==> config.mk <==
export PLATFORM = asap7
export DESIGN_NAME = micro_sequencer_flat
export DESIGN_NICKNAME = d
export VERILOG_FILES = /design/src/rtl/micro_sequencer_if.sv /design/src/rtl/micro_sequencer.sv /design/src/flat_wrapper.sv
export SDC_FILE = /design/constraint.sdc
export NUM_CORES = 1
export LEC_CHECK = 0
export ABC_AREA = 0
export BUFFER_PORTS_ARGS = -buffer_cell BUFx4_ASAP7_75t_R
export CAP_MARGIN = 20
export CORE_MARGIN = 3
export CORE_UTILIZATION = 29
export CORNER = WC
export DETAILED_ROUTE_END_ITERATION = 16
export HOLD_SLACK_MARGIN = 12.0
export PLACE_DENSITY_LB_ADDON = 0.3
export SETUP_SLACK_MARGIN = 2.0
export SLEW_MARGIN = 20
export SYNTH_ARGS = -nofsm -noshare
export SYNTH_HDL_FRONTEND = slang
export SYNTH_SLANG_ARGS = --single-unit
==> constraint.sdc <==
# times in ps, capacitances in fF
create_clock -name clk -period 690 [get_ports clk]
set_input_delay 69 -clock clk [delete_from_list [all_inputs] [get_ports clk]]
set_output_delay 69 -clock clk [all_outputs]
set_load 1 [all_outputs]
==> src/rtl/micro_sequencer_if.sv <==
// micro_sequencer_if: IR fields and memory handshake in, datapath control lines out.
interface micro_sequencer_if #(parameter int UPC_W = 4);
  logic [5:0] OP_Code;
  logic [5:0] Func;
  logic mem_ready;
  logic pc_wr;
  logic pc_wr_cond;
  logic [1:0] pc_src;
  logic ir_wr;
  logic mem_rd;
  logic mem_wr;
  logic i_or_d;
  logic reg_wr;
  logic reg_dst;
  logic mem_to_reg;
  logic alu_src_a;
  logic [1:0] alu_src_b;
  logic [2:0] alu_op;
  logic [UPC_W-1:0] upc;
  logic inst_done;
  logic trap;
  modport master (
    input OP_Code, Func, mem_ready,
    output pc_wr, pc_wr_cond, pc_src, ir_wr, mem_rd, mem_wr, i_or_d, reg_wr, reg_dst,
           mem_to_reg, alu_src_a, alu_src_b, alu_op, upc, inst_done, trap
  );
  modport slave (
    output OP_Code, Func, mem_ready,
    input pc_wr, pc_wr_cond, pc_src, ir_wr, mem_rd, mem_wr, i_or_d, reg_wr, reg_dst,
          mem_to_reg, alu_src_a, alu_src_b, alu_op, upc, inst_done, trap
  );
endinterface

==> src/rtl/micro_sequencer.sv <==
// micro_sequencer: microprogrammed control unit for the multi-cycle MIPS datapath.
module micro_sequencer #(parameter int UPC_W = 4) (
  input logic clk,
  input logic rst_n,
  micro_sequencer_if.master bus
);
  localparam logic [UPC_W-1:0] S_FETCH = UPC_W'(0);
  localparam logic [UPC_W-1:0] S_DECODE = UPC_W'(1);
  localparam logic [UPC_W-1:0] S_MEM_ADDR = UPC_W'(2);
  localparam logic [UPC_W-1:0] S_MEM_READ = UPC_W'(3);
  localparam logic [UPC_W-1:0] S_LW_WB = UPC_W'(4);
  localparam logic [UPC_W-1:0] S_MEM_WRITE = UPC_W'(5);
  localparam logic [UPC_W-1:0] S_R_EXEC = UPC_W'(6);
  localparam logic [UPC_W-1:0] S_R_WB = UPC_W'(7);
  localparam logic [UPC_W-1:0] S_BEQ = UPC_W'(8);
  localparam logic [UPC_W-1:0] S_JUMP = UPC_W'(9);
  localparam logic [UPC_W-1:0] S_ADDI_EXEC = UPC_W'(10);
  localparam logic [UPC_W-1:0] S_I_WB = UPC_W'(11);
  localparam logic [UPC_W-1:0] S_TRAP = UPC_W'(12);
  logic [UPC_W-1:0] r_upc;
  logic [UPC_W-1:0] w_nxt;
  logic [UPC_W-1:0] w_disp1;
  logic [2:0] r_alu_fn;
  logic [2:0] w_alu_fn;
  logic r_is_sw;
  logic r_trap;
  logic w_func_ok;
  logic [11:0] w_s;
  // IR fields are only valid in DECODE, so the R-type op and the lw/sw choice are captured there
  always_ff @(posedge clk) begin
    if (!rst_n) begin
      r_upc <= S_FETCH;
      r_trap <= 1'b0;
      r_alu_fn <= 3'd0;
      r_is_sw <= 1'b0;
    end else begin
      r_upc <= w_nxt;
      r_trap <= r_trap | (w_nxt == S_TRAP);
      if (r_upc == S_DECODE) begin
        r_alu_fn <= w_alu_fn;
        r_is_sw <= bus.OP_Code == 6'h2b;
      end
    end
  end
  always_comb begin
    w_alu_fn = 3'd0;
    w_func_ok = 1'b1;
    case (bus.Func)
      6'h21: w_alu_fn = 3'd0;
      6'h23: w_alu_fn = 3'd1;
      6'h24: w_alu_fn = 3'd2;
      6'h25: w_alu_fn = 3'd3;
      6'h2a: w_alu_fn = 3'd4;
      default: w_func_ok = 1'b0;
    endcase
    case (bus.OP_Code)
      6'h00: w_disp1 = w_func_ok ? S_R_EXEC : S_TRAP;
      6'h23, 6'h2b: w_disp1 = S_MEM_ADDR;
      6'h04: w_disp1 = S_BEQ;
      6'h02: w_disp1 = S_JUMP;
      6'h09: w_disp1 = S_ADDI_EXEC;
      default: w_disp1 = S_TRAP;
    endcase
    case (r_upc)
      S_FETCH: w_nxt = bus.mem_ready ? S_DECODE : S_FETCH;
      S_DECODE: w_nxt = w_disp1;
      S_MEM_ADDR: w_nxt = r_is_sw ? S_MEM_WRITE : S_MEM_READ;
      S_MEM_READ: w_nxt = bus.mem_ready ? S_LW_WB : S_MEM_READ;
      S_MEM_WRITE: w_nxt = bus.mem_ready ? S_FETCH : S_MEM_WRITE;
      S_R_EXEC: w_nxt = S_R_WB;
      S_ADDI_EXEC: w_nxt = S_I_WB;
      S_LW_WB, S_R_WB, S_BEQ, S_JUMP, S_I_WB: w_nxt = S_FETCH;
      default: w_nxt = S_TRAP;
    endcase
  end
  // one-hot view of the live state; empty while in reset or TRAP, which silences every control
  always_comb begin
    w_s = rst_n ? (12'd1 << r_upc) : 12'd0;
    bus.ir_wr = w_s[0] & bus.mem_ready;
    bus.pc_wr = (w_s[0] & bus.mem_ready) | w_s[9];
    bus.pc_wr_cond = w_s[8];
    bus.pc_src = w_s[9] ? 2'd2 : w_s[8] ? 2'd1 : 2'd0;
    bus.mem_rd = w_s[0] | w_s[3];
    bus.mem_wr = w_s[5];
    bus.i_or_d = w_s[3] | w_s[5];
    bus.reg_wr = w_s[4] | w_s[7] | w_s[11];
    bus.reg_dst = w_s[7];
    bus.mem_to_reg = w_s[4];
    bus.alu_src_a = w_s[2] | w_s[6] | w_s[8] | w_s[10];
    bus.alu_src_b = w_s[0] ? 2'd1 : w_s[1] ? 2'd3 : (w_s[2] | w_s[10]) ? 2'd2 : 2'd0;
    bus.alu_op = w_s[6] ? r_alu_fn : w_s[8] ? 3'd1 : 3'd0;
    bus.inst_done = w_s[4] | w_s[7] | w_s[8] | w_s[9] | w_s[11] | (w_s[5] & bus.mem_ready);
    bus.upc = r_upc;
    bus.trap = r_trap;
  end
endmodule

==> src/flat_wrapper.sv <==
// flat-port wrapper written by rule: the top's interface ports become plain ports
module micro_sequencer_flat 
#(parameter int UPC_W = 4)
  (clk, rst_n, bus_OP_Code, bus_Func, bus_mem_ready, bus_pc_wr, bus_pc_wr_cond, bus_pc_src, bus_ir_wr, bus_mem_rd, bus_mem_wr, bus_i_or_d, bus_reg_wr, bus_reg_dst, bus_mem_to_reg, bus_alu_src_a, bus_alu_src_b, bus_alu_op, bus_upc, bus_inst_done, bus_trap);
  micro_sequencer_if #(.UPC_W(UPC_W)) bus_i ();
  input logic clk;
  input logic rst_n;
  input wire logic [$bits(bus_i.OP_Code)-1:0] bus_OP_Code;
  input wire logic [$bits(bus_i.Func)-1:0] bus_Func;
  input wire logic [$bits(bus_i.mem_ready)-1:0] bus_mem_ready;
  output wire logic [$bits(bus_i.pc_wr)-1:0] bus_pc_wr;
  output wire logic [$bits(bus_i.pc_wr_cond)-1:0] bus_pc_wr_cond;
  output wire logic [$bits(bus_i.pc_src)-1:0] bus_pc_src;
  output wire logic [$bits(bus_i.ir_wr)-1:0] bus_ir_wr;
  output wire logic [$bits(bus_i.mem_rd)-1:0] bus_mem_rd;
  output wire logic [$bits(bus_i.mem_wr)-1:0] bus_mem_wr;
  output wire logic [$bits(bus_i.i_or_d)-1:0] bus_i_or_d;
  output wire logic [$bits(bus_i.reg_wr)-1:0] bus_reg_wr;
  output wire logic [$bits(bus_i.reg_dst)-1:0] bus_reg_dst;
  output wire logic [$bits(bus_i.mem_to_reg)-1:0] bus_mem_to_reg;
  output wire logic [$bits(bus_i.alu_src_a)-1:0] bus_alu_src_a;
  output wire logic [$bits(bus_i.alu_src_b)-1:0] bus_alu_src_b;
  output wire logic [$bits(bus_i.alu_op)-1:0] bus_alu_op;
  output wire logic [$bits(bus_i.upc)-1:0] bus_upc;
  output wire logic [$bits(bus_i.inst_done)-1:0] bus_inst_done;
  output wire logic [$bits(bus_i.trap)-1:0] bus_trap;
  assign bus_i.OP_Code = bus_OP_Code;
  assign bus_i.Func = bus_Func;
  assign bus_i.mem_ready = bus_mem_ready;
  assign bus_pc_wr = bus_i.pc_wr;
  assign bus_pc_wr_cond = bus_i.pc_wr_cond;
  assign bus_pc_src = bus_i.pc_src;
  assign bus_ir_wr = bus_i.ir_wr;
  assign bus_mem_rd = bus_i.mem_rd;
  assign bus_mem_wr = bus_i.mem_wr;
  assign bus_i_or_d = bus_i.i_or_d;
  assign bus_reg_wr = bus_i.reg_wr;
  assign bus_reg_dst = bus_i.reg_dst;
  assign bus_mem_to_reg = bus_i.mem_to_reg;
  assign bus_alu_src_a = bus_i.alu_src_a;
  assign bus_alu_src_b = bus_i.alu_src_b;
  assign bus_alu_op = bus_i.alu_op;
  assign bus_upc = bus_i.upc;
  assign bus_inst_done = bus_i.inst_done;
  assign bus_trap = bus_i.trap;
  micro_sequencer #(.UPC_W(UPC_W)) u_core (.clk(clk), .rst_n(rst_n), .bus(bus_i));
endmodule
Word-level counts from Yosys, hierarchy flattened
Cells that the tools add are included.
{"block": "word_totals", "rom_bits": 0, "n_memories": 0, "out_inout_bits": 23, "inputBits": 15, "ff_bits": 9, "latchBits": 0, "mem_bits_rw": 0}
{"block": "op_classes", "bitwise_logic": 16, "n_mux": 17, "n_eq_ne": 22, "n_addsub": 0, "multipliers": 0, "shift": 1, "reduce_logical": 5, "n_div": 0, "order_cmp": 0}
{"cell": "6-bit == test (second input constant)", "count": 7}
{"cell": "4-bit case mux with 8 select lines", "count": 1}
{"cell": "4-bit == test (second input constant)", "count": 5}
{"cell": "4-bit case mux with 5 select lines", "count": 1}
{"cell": "4-bit by 3-bit == test with 1-bit output (second input constant)", "count": 4}
{"cell": "1-bit OR", "count": 14}
{"cell": "12-bit 2-to-1 mux", "count": 1}
{"cell": "3-bit 2-to-1 mux", "count": 4}
{"cell": "3-bit case mux with 4 select lines", "count": 1}
{"cell": "1-bit by 4-bit << shifter with 12-bit output (first input constant)", "count": 1}
{"cell": "5-bit OR reduction", "count": 2}
{"cell": "4-bit by 2-bit == test with 1-bit output (second input constant)", "count": 2}
{"cell": "2-bit 2-to-1 mux", "count": 4}
{"cell": "6-bit by 2-bit == test with 1-bit output (second input constant)", "count": 1}
{"cell": "6-bit by 3-bit == test with 1-bit output (second input constant)", "count": 1}
{"cell": "6-bit by 4-bit == test with 1-bit output (second input constant)", "count": 1}
{"cell": "6-bit logical NOT", "count": 1}
{"cell": "4-bit by 1-bit == test with 1-bit output (second input constant)", "count": 1}
{"cell": "4-bit logical NOT", "count": 1}
{"cell": "1-bit 2-to-1 mux", "count": 4}
{"cell": "4-bit 2-to-1 mux", "count": 1}
{"cell": "1-bit bitwise AND", "count": 2}
{"cell": "2-bit OR reduction", "count": 1}

Logic depth before layout (Yosys ltp)
Gate-level depths: netlist of run 1.
{"block": "logic_depth", "word_depth": 8, "ltp_mapped": 7}

Worst setup path before layout of run 1
OpenSTA, ideal clock, no wires.
{"block": "synth_path", "path_type": "reg2out", "from": "register u_core.r_upc[2] (netlist: u_core.bus.upc[2])", "to": "output port bus_reg_wr", "path_slack_ps": 347.3, "arrival_time_ps": 273.7, "path_stages_with_launch": 6, "n_path_buf": 1, "t_required_ps": 621.0, "path_cell_list": "DFFHQNx1 -> BUFx3 -> INVx2 -> AND2x2 -> AND3x1 -> AO21x1"}
{"block": "synth_between", "elab_chain_cells": 4}
{"element": "from (decl)", "line": "micro_sequencer.sv:20", "text": "logic [UPC_W-1:0] r_upc;"}
{"element": "from (signal assigned)", "line": "micro_sequencer.sv:37", "text": "r_upc <= w_nxt;"}
{"element": "1-bit by 4-bit << shifter with 12-bit output", "line": "micro_sequencer.sv:78", "text": "w_s = rst_n ? (12'd1 << r_upc) : 12'd0;"}
{"element": "12-bit 2-to-1 mux", "line": "micro_sequencer.sv:78"}
{"element": "net bus_mem_to_reg", "line": "flat_wrapper.sv:20", "text": "output wire logic [$bits(bus_i.mem_to_reg)-1:0] bus_mem_to_reg;"}
{"element": "1-bit OR (2 in series)", "line": "micro_sequencer.sv:86", "text": "bus.reg_wr = w_s[4] | w_s[7] | w_s[11];"}
{"element": "to (decl)", "line": "flat_wrapper.sv:18", "text": "output wire logic [$bits(bus_i.reg_wr)-1:0] bus_reg_wr;"}
The timed path passes the listed nets, and every way through them passes these cells.

Worst setup path after layout of run 1
{"block": "layout_path", "from": "register u_core.r_upc[0] (netlist: u_core.bus.upc[0])", "to": "output port bus_mem_rd"}
{"block": "layout_between", "elab_chain_cells": 3}
{"element": "1-bit by 4-bit << shifter with 12-bit output", "line": "micro_sequencer.sv:78"}
{"element": "12-bit 2-to-1 mux", "line": "micro_sequencer.sv:78"}
{"element": "1-bit OR", "line": "micro_sequencer.sv:83", "text": "bus.mem_rd = w_s[0] | w_s[3];"}
{"element": "to (decl)", "line": "flat_wrapper.sv:15", "text": "output wire logic [$bits(bus_i.mem_rd)-1:0] bus_mem_rd;"}
Every way passes these cells.

==> metrics.md, run 1 <==
| Metric | Value |
|---|---|
| Outcome | finished, final reports clean |
| Hold WS | 69.7 ps |
| Post-synthesis cell type count | 30 |
| Final routed DRC violation total | 0 |
| Reg clk slew, reported paths | 28 ps |
| Setup total negative slack | 0 ps |
| # rows | 23 |
| Setup bufs post-CTS | 0 |
| Worst path arrival time | 415 ps |
| Vias per cell | 5.62 |
| Ratio of cells with drive above 1 in the final layout | 49.0% |
| Nets | 171 |
| CTS Buf Count | 3 |
| Clock skew | 3.75 ps |
| CP max FO | 14 |
| GRT Total Usage | 2.70% |
| Detailed-route wire length | 371 microns |
| Synthesized-area fraction occupied by adder cells | 0% |
| Crit Path Class | register to output pin |
| Critical path, cell by cell | INVx2 > AND2x2 > INVx1 > AND4x2 > BUFx4 |
| Syn-to-layout area delta | 35.1% |
| Die ar. | 161 sq um |
| Post-synthesis register bit count | 9 |
| Slew HR | 48.4% |
| Final ANT Viol Nets | 0 |
| Startpoint Class | register |
| Final setup fails | 0 |
| Clk Latency, worst-skew pair | 57 ps |
| Period utilization | 70.1% |
| Routed length per instance | 1.85 microns |
| Global-route wire length before repair | 558 microns |
| Largest family of logic cells by synthesized area | simple AND/OR/NAND/NOR gates |
| Via count | 1129 |
| CTS Hold Buffers Added | 0 |
| IO Count | 38 |
| Slowest stage delay, CP | 146 ps |
| Initial drt markers | 32 |
| Cell area after synthesis | 13.0 sq um |
| Sequential area share after synthesis | 20.1% |
| Root Buffer | BUFx2 |
| Commonest non-fill, non-tap cells in the layout | BUFx4, AND2x2, INVx1, NOR2x1, AND3x1 |
| Final Non-Filler Cells | 201 |
| HPWL Detailed | 326 microns |
| H-tree depth | 1 |
| Slew of the pin with the lowest slew margin | 165 ps |
| Commonest non-fill, non-tap cell in the layout | BUFx4 |
| CP max stage cell | DFFHQNx1 |
| Mapped Cells | 123 |
| Horiz. Die Dim | 12.7 microns |
| Compound-Gate Fraction of Synth Area | 22.6% |
| Diodes inserted | 0 |
| Simple-Gate Fraction of Synth Area | 43.8% |
| Tmin final | 484 ps |
| Delay-heaviest family, CP | flip-flops |
| Drt pass-1 iters | 3 |
| Number of global-route vias before repair | 1098 |
| FMAX | 2.07 GHz |
| Slew Limit Fails | 0 |
| Syn nets | 138 |
| Clock Path Buffers | 2 |
| CTS sink cnt | 9 |
| Worst path required time | 621 ps |
| Post-CTS Resized | 0 |
| LEAKAGE | 278 nW |
| Placer Congestion | 0.475 |
| Port Buffers | 37 |
| Number of max-cap violations | 0 |
| Remaining global-route overflow | 0 |
| Largest net degree at the start of global routing | 16 |
| # placed instances | 197 |
| Core area | 41.2 sq um |
| Power per cell area | 2000 mW/mm^2 |
| Xor/xnor share of the synthesized area | 1.23% |
| Critical path buffers and inverters | 3 |
| CTS tree | built |
| Initial Utilization | 31.6% |
| Synth Area per Inst | 0.106 sq um |
| Worst vdd ir | 571 uV |
| Hold/Removal Path Class | input port to register |
| Hold Vio Cnt, Final | 0 |
| Yosys warns | 1 |
| Critical path endpoint category | output pin |
| Unrepaired setup endpoints after global routing | no |
| Die Span Y | 12.7 microns |
[report_power, final]
group | switching, mW | total (mW) | internal, mW | leakage (nW)
Combinational | 0.00518 | 0.0126 | 0.00716 | 251
Sequential | 0.00110 | 0.0139 | 0.0127 | 23.1
Clock | 0.00421 | 0.00877 | 0.00455 | 3.77
Total | 0.0105 | 0.0352 | 0.0244 | 278
[registers in the layout, summed over array words and instances (netlist names)]
register and cells:
u_core.bus.trap 1, u_core.bus.upc 4, u_core.r_alu_fn 3, u_core.r_is_sw 1
[worst paths after layout]
check | start | to | slack (ps) | cells past startpoint
setup reg to reg | u_core.bus.upc[0]$_SDFF_PN0_ | u_core.bus.trap$_SDFF_PN0_ | 308 | 5
hold / removal | rst_n | u_core.bus.upc[1]$_SDFF_PN0_ | 70 | 2
hold reg to reg | u_core.bus.trap$_SDFF_PN0_ | u_core.bus.trap$_SDFF_PN0_ | 100 | 2
setup / recovery | u_core.bus.upc[0]$_SDFF_PN0_ | bus_mem_rd | 206 | 5
[worst reg2reg max path, delay by kind of cell (launching register included)]
| kind | cells | stage delay [ps] |
|---|---|---|
| AND/OR/NAND/NOR | 2 | 113 |
| AO/OA/AOI/OAI | 2 | 66 |
| buffers and inverters | 1 | 46 |
| flip-flops | 1 | 140 |
[area by class of cell]
type | instances | area [sq um]
clock buffer | 4 | 0.292
sequential | 9 | 2.62
timing repair buffer | 37 | 3.78
inverter | 16 | 0.773
fill | 242 | 23.6
multi-input combinational | 89 | 8.82
tap | 46 | 1.34
[per-stage QoR]
step,cell area (sq um),utilization [%],power [mW],worst slack (ps)
after global placement,17.3,42.0,0.0269,278
after floorplan,13.0,-,0.0223,347
after CTS,17.6,42.7,0.0355,206
after detailed placement,17.3,42.0,0.0270,275
after global routing,17.6,42.7,0.0367,184
final,17.6,42.7,0.0352,206
[cell families after synthesis]
group,after synthesis
simple gates,61
compound gates,27
buf+inv,25
flops,9
xor+xnor,1
[synthesized netlist by cell type]
| cell | count | area share (%) |
|---|---|---|
| OA211x2 | 1 | 0.89 |
| AND4x2 | 1 | 0.89 |
| NOR2x1 | 12 | 8.0 |
| AO32x1 | 4 | 3.6 |
| OAI21x1 | 1 | 0.89 |
| AND2x4 | 1 | 1.1 |
| BUFx3 | 2 | 1.3 |
| AO21x1 | 9 | 6.0 |
| AO222x2 | 1 | 1.3 |
| AOI211x1 | 1 | 1.3 |
| AND3x4 | 1 | 1.6 |
| OR5x2 | 1 | 1.0 |
| AND2x2 | 13 | 8.7 |
| OR4x1 | 2 | 1.6 |
| BUFx2 | 5 | 2.8 |
| AND3x1 | 12 | 8.0 |
| OR2x2 | 4 | 2.7 |
| DFFHQNx1 | 9 | 20 |
| INVx3 | 1 | 0.56 |
| AND5x1 | 3 | 2.7 |
| NAND2x1 | 4 | 2.7 |
| INVx2 | 3 | 1.3 |
| INVx1 | 12 | 4.0 |
| AOI21x1 | 3 | 2.7 |
| AND4x1 | 1 | 0.78 |
| XOR2x2 | 1 | 1.2 |
| OR3x1 | 6 | 4.0 |
| OA21x2 | 6 | 4.7 |
| BUFx6f | 2 | 2.2 |
| AO22x2 | 1 | 1.1 |
[per-layer routing]
layer | wire, microns | track usage [%]
M2 | 151 | 5.79
M3 | 138 | 4.03
M4 | 63 | 2.28
M5 | 17 | 1.38
M6 | 0 | 0
M7 | 0 | 0
(Power assumes the default switching activity.)
==> inputs of run 2 (changes only) <==
==> constraint.sdc (replaced) <==
# times in ps, capacitances in fF
create_clock -name clk -period 440 [get_ports clk]
set_input_delay 44 -clock clk [delete_from_list [all_inputs] [get_ports clk]]
set_output_delay 44 -clock clk [all_outputs]
set_load 1 [all_outputs]
==> metrics.md, run 2 (synthesis results as in run 1) <==
| Metric | Value |
|---|---|
| Commonest non-fill, non-tap cells in the layout | BUFx4, AND2x2 |
| Setup crit start | u_core.bus.upc[3]$_SDFF_PN0_ |
| Slew HR | 74.0% (+26 points) |
| Period utilization | 96.1% |
| Initial Utilization | 31.6% (unchanged) |
| Reg clk slew, reported paths | 28 ps (about the same) |
| Diodes inserted | 0 (unchanged) |
| Routed length per instance | 1.82 microns (-1.4%) |
| Core area | 41.2 sq um (unchanged) |
| CTS Hold Buffers Added | 0 (unchanged) |
| Top layer reached by signal wires | M5 |
| Commonest non-fill, non-tap cell in the layout | BUFx4 |
| Worst vdd ir | 809 uV (+42%) |
| Vias per cell | 5.74 (+2.2%) |
| Critical path endpoint category | output pin |
| R2R Path End | u_core.bus.trap$_SDFF_PN0_ |
| Die ar. | 161 sq um (unchanged) |
| Remaining global-route overflow | 0 (unchanged) |
| HPWL Detailed | 336 microns (+2.9%) |
| Number of max-cap violations | 0 (unchanged) |
| CP max stage cell | DFFHQNx2 |
| FMAX | 2.36 GHz |
| Largest net degree at the start of global routing | 16 (unchanged) |
| Delay-heaviest family, CP | simple AND/OR/NAND/NOR gates |
| Max FFs per register | 4 (unchanged) |
| DR WL M3 | 143 microns (+3.6%) |
| GRT Total Usage | 2.80% (+0.10 points) |
| Worst slack, placed | 65.3 ps (-210 ps) |
| Critical path buffers and inverters | 1 (-2) |
| Stages on the worst setup path | 5 (unchanged) |
| Crit Path Class | register to output pin |
| Crit path to | bus_inst_done |
| M2 wire length | 150 microns (-0.66%) |
| Critical path, cell by cell | AND2x2 > AND2x2 > AO21x1 > AND2x2 > BUFx4 |
| IO Count | 38 (unchanged) |
| Global-route wire length before repair | 577 microns (+3.4%) |
| CTS tree | built |
| Clock skew | 3.80 ps (+0.0499 ps) |
| Reg2Reg Setup Slack | 93 ps (-214 ps) |
| Hold/Removal Path Class | input port to register |
| CTS sink cnt | 9 (unchanged) |
| LEAKAGE | 291 nW (+4.8%) |
| Placer Congestion | 0.477 (+0.36%) |
| Hold Vio Cnt, Final | 0 (unchanged) |
| Number of global-route vias before repair | 1120 (+2.0%) |
| H-tree depth | 1 (unchanged) |
| Root Buffer | BUFx2 |
| # rows | 23 (unchanged) |
| Slew of the pin with the lowest slew margin | 83.3 ps (-81.8 ps) |
| Clock Path Buffers | 2 (unchanged) |
| Hold WS | 43.7 ps (-26.1 ps) |
| Clk Latency, worst-skew pair | 57 ps (about the same) |
| Initial drt markers | 30 (-6.3%) |
| Via count | 1205 (+6.7%) |
| M4 wire length | 69 microns (+9.5%) |
| Port Buffers | 37 (unchanged) |
| R2r worst-path depth | 6 (+1) |
| Worst path required time | 396 ps (-225 ps) |
| Worst path arrival time | 379 ps (-36 ps) |
| Power per cell area | 3060 mW/mm^2 (+53%) |
| RR Startpoint | u_core.bus.upc[1]$_SDFF_PN0_ |
| Detailed-route wire length | 382 microns (+3.0%) |
| Nets | 180 (+5.3%) |
| CP max FO | 8 (-6) |
| Outcome | finished, final reports clean |
| Final Cell Area | 18.3 sq um (+4.0%) |
| Final ANT Viol Nets | 0 (unchanged) |
| Unrepaired setup endpoints after global routing | no |
| Final WS setup | 17.1 ps (-189 ps) |
| Drt pass-1 iters | 2 (-1) |
| CTS Buf Count | 3 (unchanged) |
| # placed instances | 200 (+1.5%) |
| Syn-to-layout area delta | 40.4% |
| Placed cell area | 17.6 sq um (+1.3%) |
| Final Non-Filler Cells | 210 (+4.5%) |
| Slew Limit Fails | 0 (unchanged) |
| Horiz. Die Dim | 12.7 microns (unchanged) |
| Die Span Y | 12.7 microns (unchanged) |
| Ratio of cells with drive above 1 in the final layout | 53.0% (+4.0 points) |
| Slowest stage delay, CP | 120 ps (-26 ps) |
| Setup total negative slack | 0 ps (unchanged) |
| Tmin final | 423 ps |
| Final routed DRC violation total | 0 (unchanged) |
| Startpoint Class | register |
| Final setup fails | 0 (unchanged) |
| Most repeated library cell on the critical path | AND2x2 |
[run 2: changes by cell type in the layout (fill, tap and decap cells not counted), sizes merged]
| cell | before | now |
|---|---|---|
| BUF | 41 | 50 |
[run 2: how the worst min path moves through the flow]
stage / start / endpoint / slack [ps] / cells past startpoint
6_report: rst_n / u_core.r_alu_fn[0]$_SDFFE_PN0P_ / 44 / 2
5_1_grt: rst_n / u_core.bus.upc[1]$_SDFF_PN0_ / 42 / 2
4_1_cts: rst_n / u_core.r_alu_fn[0]$_SDFFE_PN0P_ / 42 / 2
3_5_place_dp: u_core.bus.trap$_SDFF_PN0_ / u_core.bus.trap$_SDFF_PN0_ / 99 / 2
3_3_place_gp: u_core.bus.trap$_SDFF_PN0_ / u_core.bus.trap$_SDFF_PN0_ / 99 / 2
2_1_floorplan: rst_n / u_core.bus.upc[2]$_SDFF_PN0_ / 50 / 1
[run 2: final cells by class]
cell class	count	area, sq um
inverters	16	0.773
repair buffers	46	4.45
fillers	240	22.9
clock buffers	4	0.292
multi-input cells	89	8.82
well taps	46	1.34
flip-flops and latches	9	2.65
[run 2: where the power goes]
part           internal [mW]  switching [mW]  leakage (nW)  total, mW
clock                0.00714         0.00647          3.77     0.0136
sequential            0.0200        0.000911          24.1     0.0210
combinational         0.0120         0.00926           263     0.0215
total                 0.0392          0.0166           291     0.0561
[run 2: layer usage]
layer / track usage (%) / vias to the layer above
M7: 0 / -
M6: 0 / 0
M5: 1.48 / 0
M4: 2.33 / 9
M3: 4.13 / 70
M2: 6.06 / 621
M1: - / 505
[run 2: worst reg2reg max path, delay by kind of cell (launching register included)]
family	cells	stage delay, ps
compound gates	2	77
buf+inv	1	56
flops	1	108
simple gates	3	104
[run 2: timing repair]
action | in CTS | in global routing
setup buffers | 2 | 4
endpoints found under the setup margin | 2 | 7
gates resized for setup | 1 | 1
endpoints found under the hold margin | 0 | 0
[run 2: stage by stage]
| stage | utilization, % | total power [mW] |
|---|---|---|
| 6_report | 44.4 | 0.0561 |
| 5_1_grt | 44.4 | 0.0585 |
| 4_1_cts | 43.7 | 0.0564 |
| 3_5_place_dp | 42.6 | 0.0426 |
| 3_3_place_gp | 42.6 | 0.0426 |
| 2_1_floorplan | - | 0.0348 |
==> inputs of run 3 (changes only) <==
--- a/config.mk
+++ b/config.mk
@@ -13,7 +13,7 @@
 export CORNER = WC
 export DETAILED_ROUTE_END_ITERATION = 16
 export HOLD_SLACK_MARGIN = 12.0
-export PLACE_DENSITY_LB_ADDON = 0.3
+export PLACE_DENSITY = 0.57
 export SETUP_SLACK_MARGIN = 2.0
 export SLEW_MARGIN = 20
 export SYNTH_ARGS = -nofsm -noshare
==> metrics.md, run 3 (synthesis results as in run 1) <==
| Metric | Value |
|---|---|
| Syn-to-layout area delta | 39.9% |
| Area occupied by multi-input gates | 8.82 sq um (unchanged) |
| Pint | 0.0393 mW (+0.26%) |
| Critical path endpoint category | output pin |
| Via count | 1188 (-1.4%) |
| Combinational Power Share | 38.6% (+0.3 points) |
| Worst path arrival time | 381 ps (+2 ps) |
| M2 wire length | 147 microns (-2.0%) |
| Final WS setup | 15.0 ps (-2.04 ps) |
| Detailed-route wire length | 383 microns (+0.26%) |
| Ratio of cells with drive above 1 in the final layout | 53.4% (+0.33 points) |
| Nets | 179 (-0.56%) |
| IO Count | 38 (unchanged) |
| Max FFs per register | 4 (unchanged) |
| Startpoint Class | register |
| Final setup fails | 0 (unchanged) |
| Diodes inserted | 0 (unchanged) |
| CTS tree | built |
| DR WL M3 | 148 microns (+3.5%) |
| # rows | 23 (unchanged) |
| Clock skew | 3.67 ps (-0.130 ps) |
| CP max stage cell | DFFHQNx2 |
| Port Buffers | 37 (unchanged) |
| Commonest non-fill, non-tap cells in the layout | BUFx4, AND2x2 |
| Tmin final | 425 ps (+2.04 ps) |
| Largest net degree at the start of global routing | 16 (unchanged) |
| Clock Power Share | 24.4% (about the same) |
| Routed length per instance | 1.83 microns (+0.74%) |
| Unrepaired setup endpoints after global routing | yes |
| Delay-heaviest family, CP | simple AND/OR/NAND/NOR gates |
| Switching pwr | 0.0169 mW (+1.4%) |
| Clock Path Buffers | 2 (unchanged) |
| CTS Buf Count | 3 (unchanged) |
| Die ar. | 161 sq um (unchanged) |
| FF+latch area | 2.67 sq um (+0.55%) |
| Layout fillers | 230 (-4.2%) |
| Commonest non-fill, non-tap cell in the layout | BUFx4 |
| Reg clk slew, reported paths | 27 ps (about the same) |
| Worst path required time | 396 ps (about the same) |
| Hold/Removal Path Class | input port to register |
| FMAX | 2.35 GHz (-0.48%) |
| Slew of the pin with the lowest slew margin | 88.3 ps (+4.99 ps) |
| CP max FO | 8 (unchanged) |
| Slew HR | 72.4% (-1.6 points) |
| Horiz. Die Dim | 12.7 microns (unchanged) |
| Setup total negative slack | 0 ps (unchanged) |
| Initial Utilization | 31.6% (unchanged) |
| Drt pass-1 iters | 2 (unchanged) |
| Most repeated library cell on the critical path | AND2x2 |
| LEAKAGE | 289 nW (-0.69%) |
| Reg power frac | 37.0% (-0.4 points) |
| Final ANT Viol Nets | 0 (unchanged) |
| Global-route wire length before repair | 587 microns (+1.7%) |
| Worst slack, placed | 53.7 ps (-11.6 ps) |
| Sw Ratio | 29.9% (+0.24 points) |
| Initial drt markers | 65 (+120%) |
| Number of max-cap violations | 0 (unchanged) |
| GRT Total Usage | 2.81% (+0.0086 points) |
| CTS sink cnt | 9 (unchanged) |
| Slew Limit Fails | 0 (unchanged) |
| Clk Latency, worst-skew pair | 58 ps (about the same) |
| Period utilization | 96.6% (+0.46 points) |
| M4 wire length | 71 microns (+2.9%) |
| Final Core Density | 44.3% (-0.18 points) |
| Critical path, cell by cell | AND2x2 > AND2x2 > OR2x2 > AO21x1 > BUFx4 |
| Placer Congestion | 0.484 (+1.4%) |
| HPWL Detailed | 331 microns (-1.3%) |
| Core area | 41.2 sq um (unchanged) |
| Crit Path Class | register to output pin |
| Slowest stage delay, CP | 121 ps (about the same) |
| Number of global-route vias before repair | 1088 (-2.9%) |
| Final routed DRC violation total | 0 (unchanged) |
| Die Span Y | 12.7 microns (unchanged) |
| Root Buffer | BUFx2 |
| Outcome | finished, final reports clean |
| Remaining global-route overflow | 0 (unchanged) |
| Critical path buffers and inverters | 1 (unchanged) |
| Hold Vio Cnt, Final | 0 (unchanged) |
| H-tree depth | 1 (unchanged) |
| Power per cell area | 3090 mW/mm^2 (+0.99%) |
| Vias per cell | 5.68 (-0.94%) |
| Worst vdd ir | 938 uV (+16%) |
run 3: cell count changes in the layout (fill, tap and decap cells not counted), sizes merged:
cell / change
BUF: -1
run 3: stage by stage:
stage	hold WS [ps]	area [sq um]	power, mW	cells
global route	39.6	18.3	0.0589	209
global placement	98.3	17.5	0.0426	199
CTS	42.5	17.8	0.0559	203
finish	41.8	18.3	0.0565	209
floorplan	50.3	13.0	0.0348	123
detailed placement	98.3	17.5	0.0427	199
run 3: layout make-up:
cell class	instances	area share (%)
Tap cell	46	7.35
Clock buffer	4	1.60
Inverter	16	4.23
Multi-Input combinational cell	89	48.3
Sequential cell	9	14.6
Timing Repair Buffer	45	23.9
run 3: timing repair:
action,4_1_cts,5_1_grt
hold buffers,0,0
setup buffers,0,6
gates resized for setup,3,0
endpoints found under the setup margin,3,4
run 3: worst register-to-register path, stage by stage, from the launching register on:
cell and delay, ps:
DFFHQNx2 130, INVx3 40, OR3x1 41, AOI21x1 17, OR3x1 44, OA21x2 40, AO22x2 39
run 3: path summary, 6_finish.rpt:
kind / startpoint / endpoint / slack (ps) / cells after the start
max: u_core.bus.upc[3]$_SDFF_PN0_ / bus_reg_wr / 15 / 5
min: rst_n / u_core.bus.upc[1]$_SDFF_PN0_ / 42 / 2
max reg2reg: u_core.bus.upc[1]$_SDFF_PN0_ / u_core.bus.trap$_SDFF_PN0_ / 90 / 6
min reg2reg: u_core.bus.trap$_SDFF_PN0_ / u_core.bus.trap$_SDFF_PN0_ / 99 / 2
run 3: routing by layer:
layer | GRT usage, % | vias to the layer above
M7 | 0 | -
M3 | 4.40 | 74
M5 | 1.31 | 2
M1 | - | 503
M6 | 0 | 0
M2 | 5.96 | 600
M4 | 2.31 | 9
run 3: power groups by stage:
| stage | logic (mW) | clock network (mW) | registers (mW) |
|---|---|---|---|
| 4_1_cts | 0.0209 | 0.0138 | 0.0212 |
| 3_5_place_dp | 0.0209 | 0 | 0.0218 |
| 6_report | 0.0218 | 0.0138 | 0.0209 |
| 3_3_place_gp | 0.0209 | 0 | 0.0217 |
| 2_1_floorplan | 0.0137 | 0 | 0.0211 |
| 5_1_grt | 0.0231 | 0.0149 | 0.0209 |
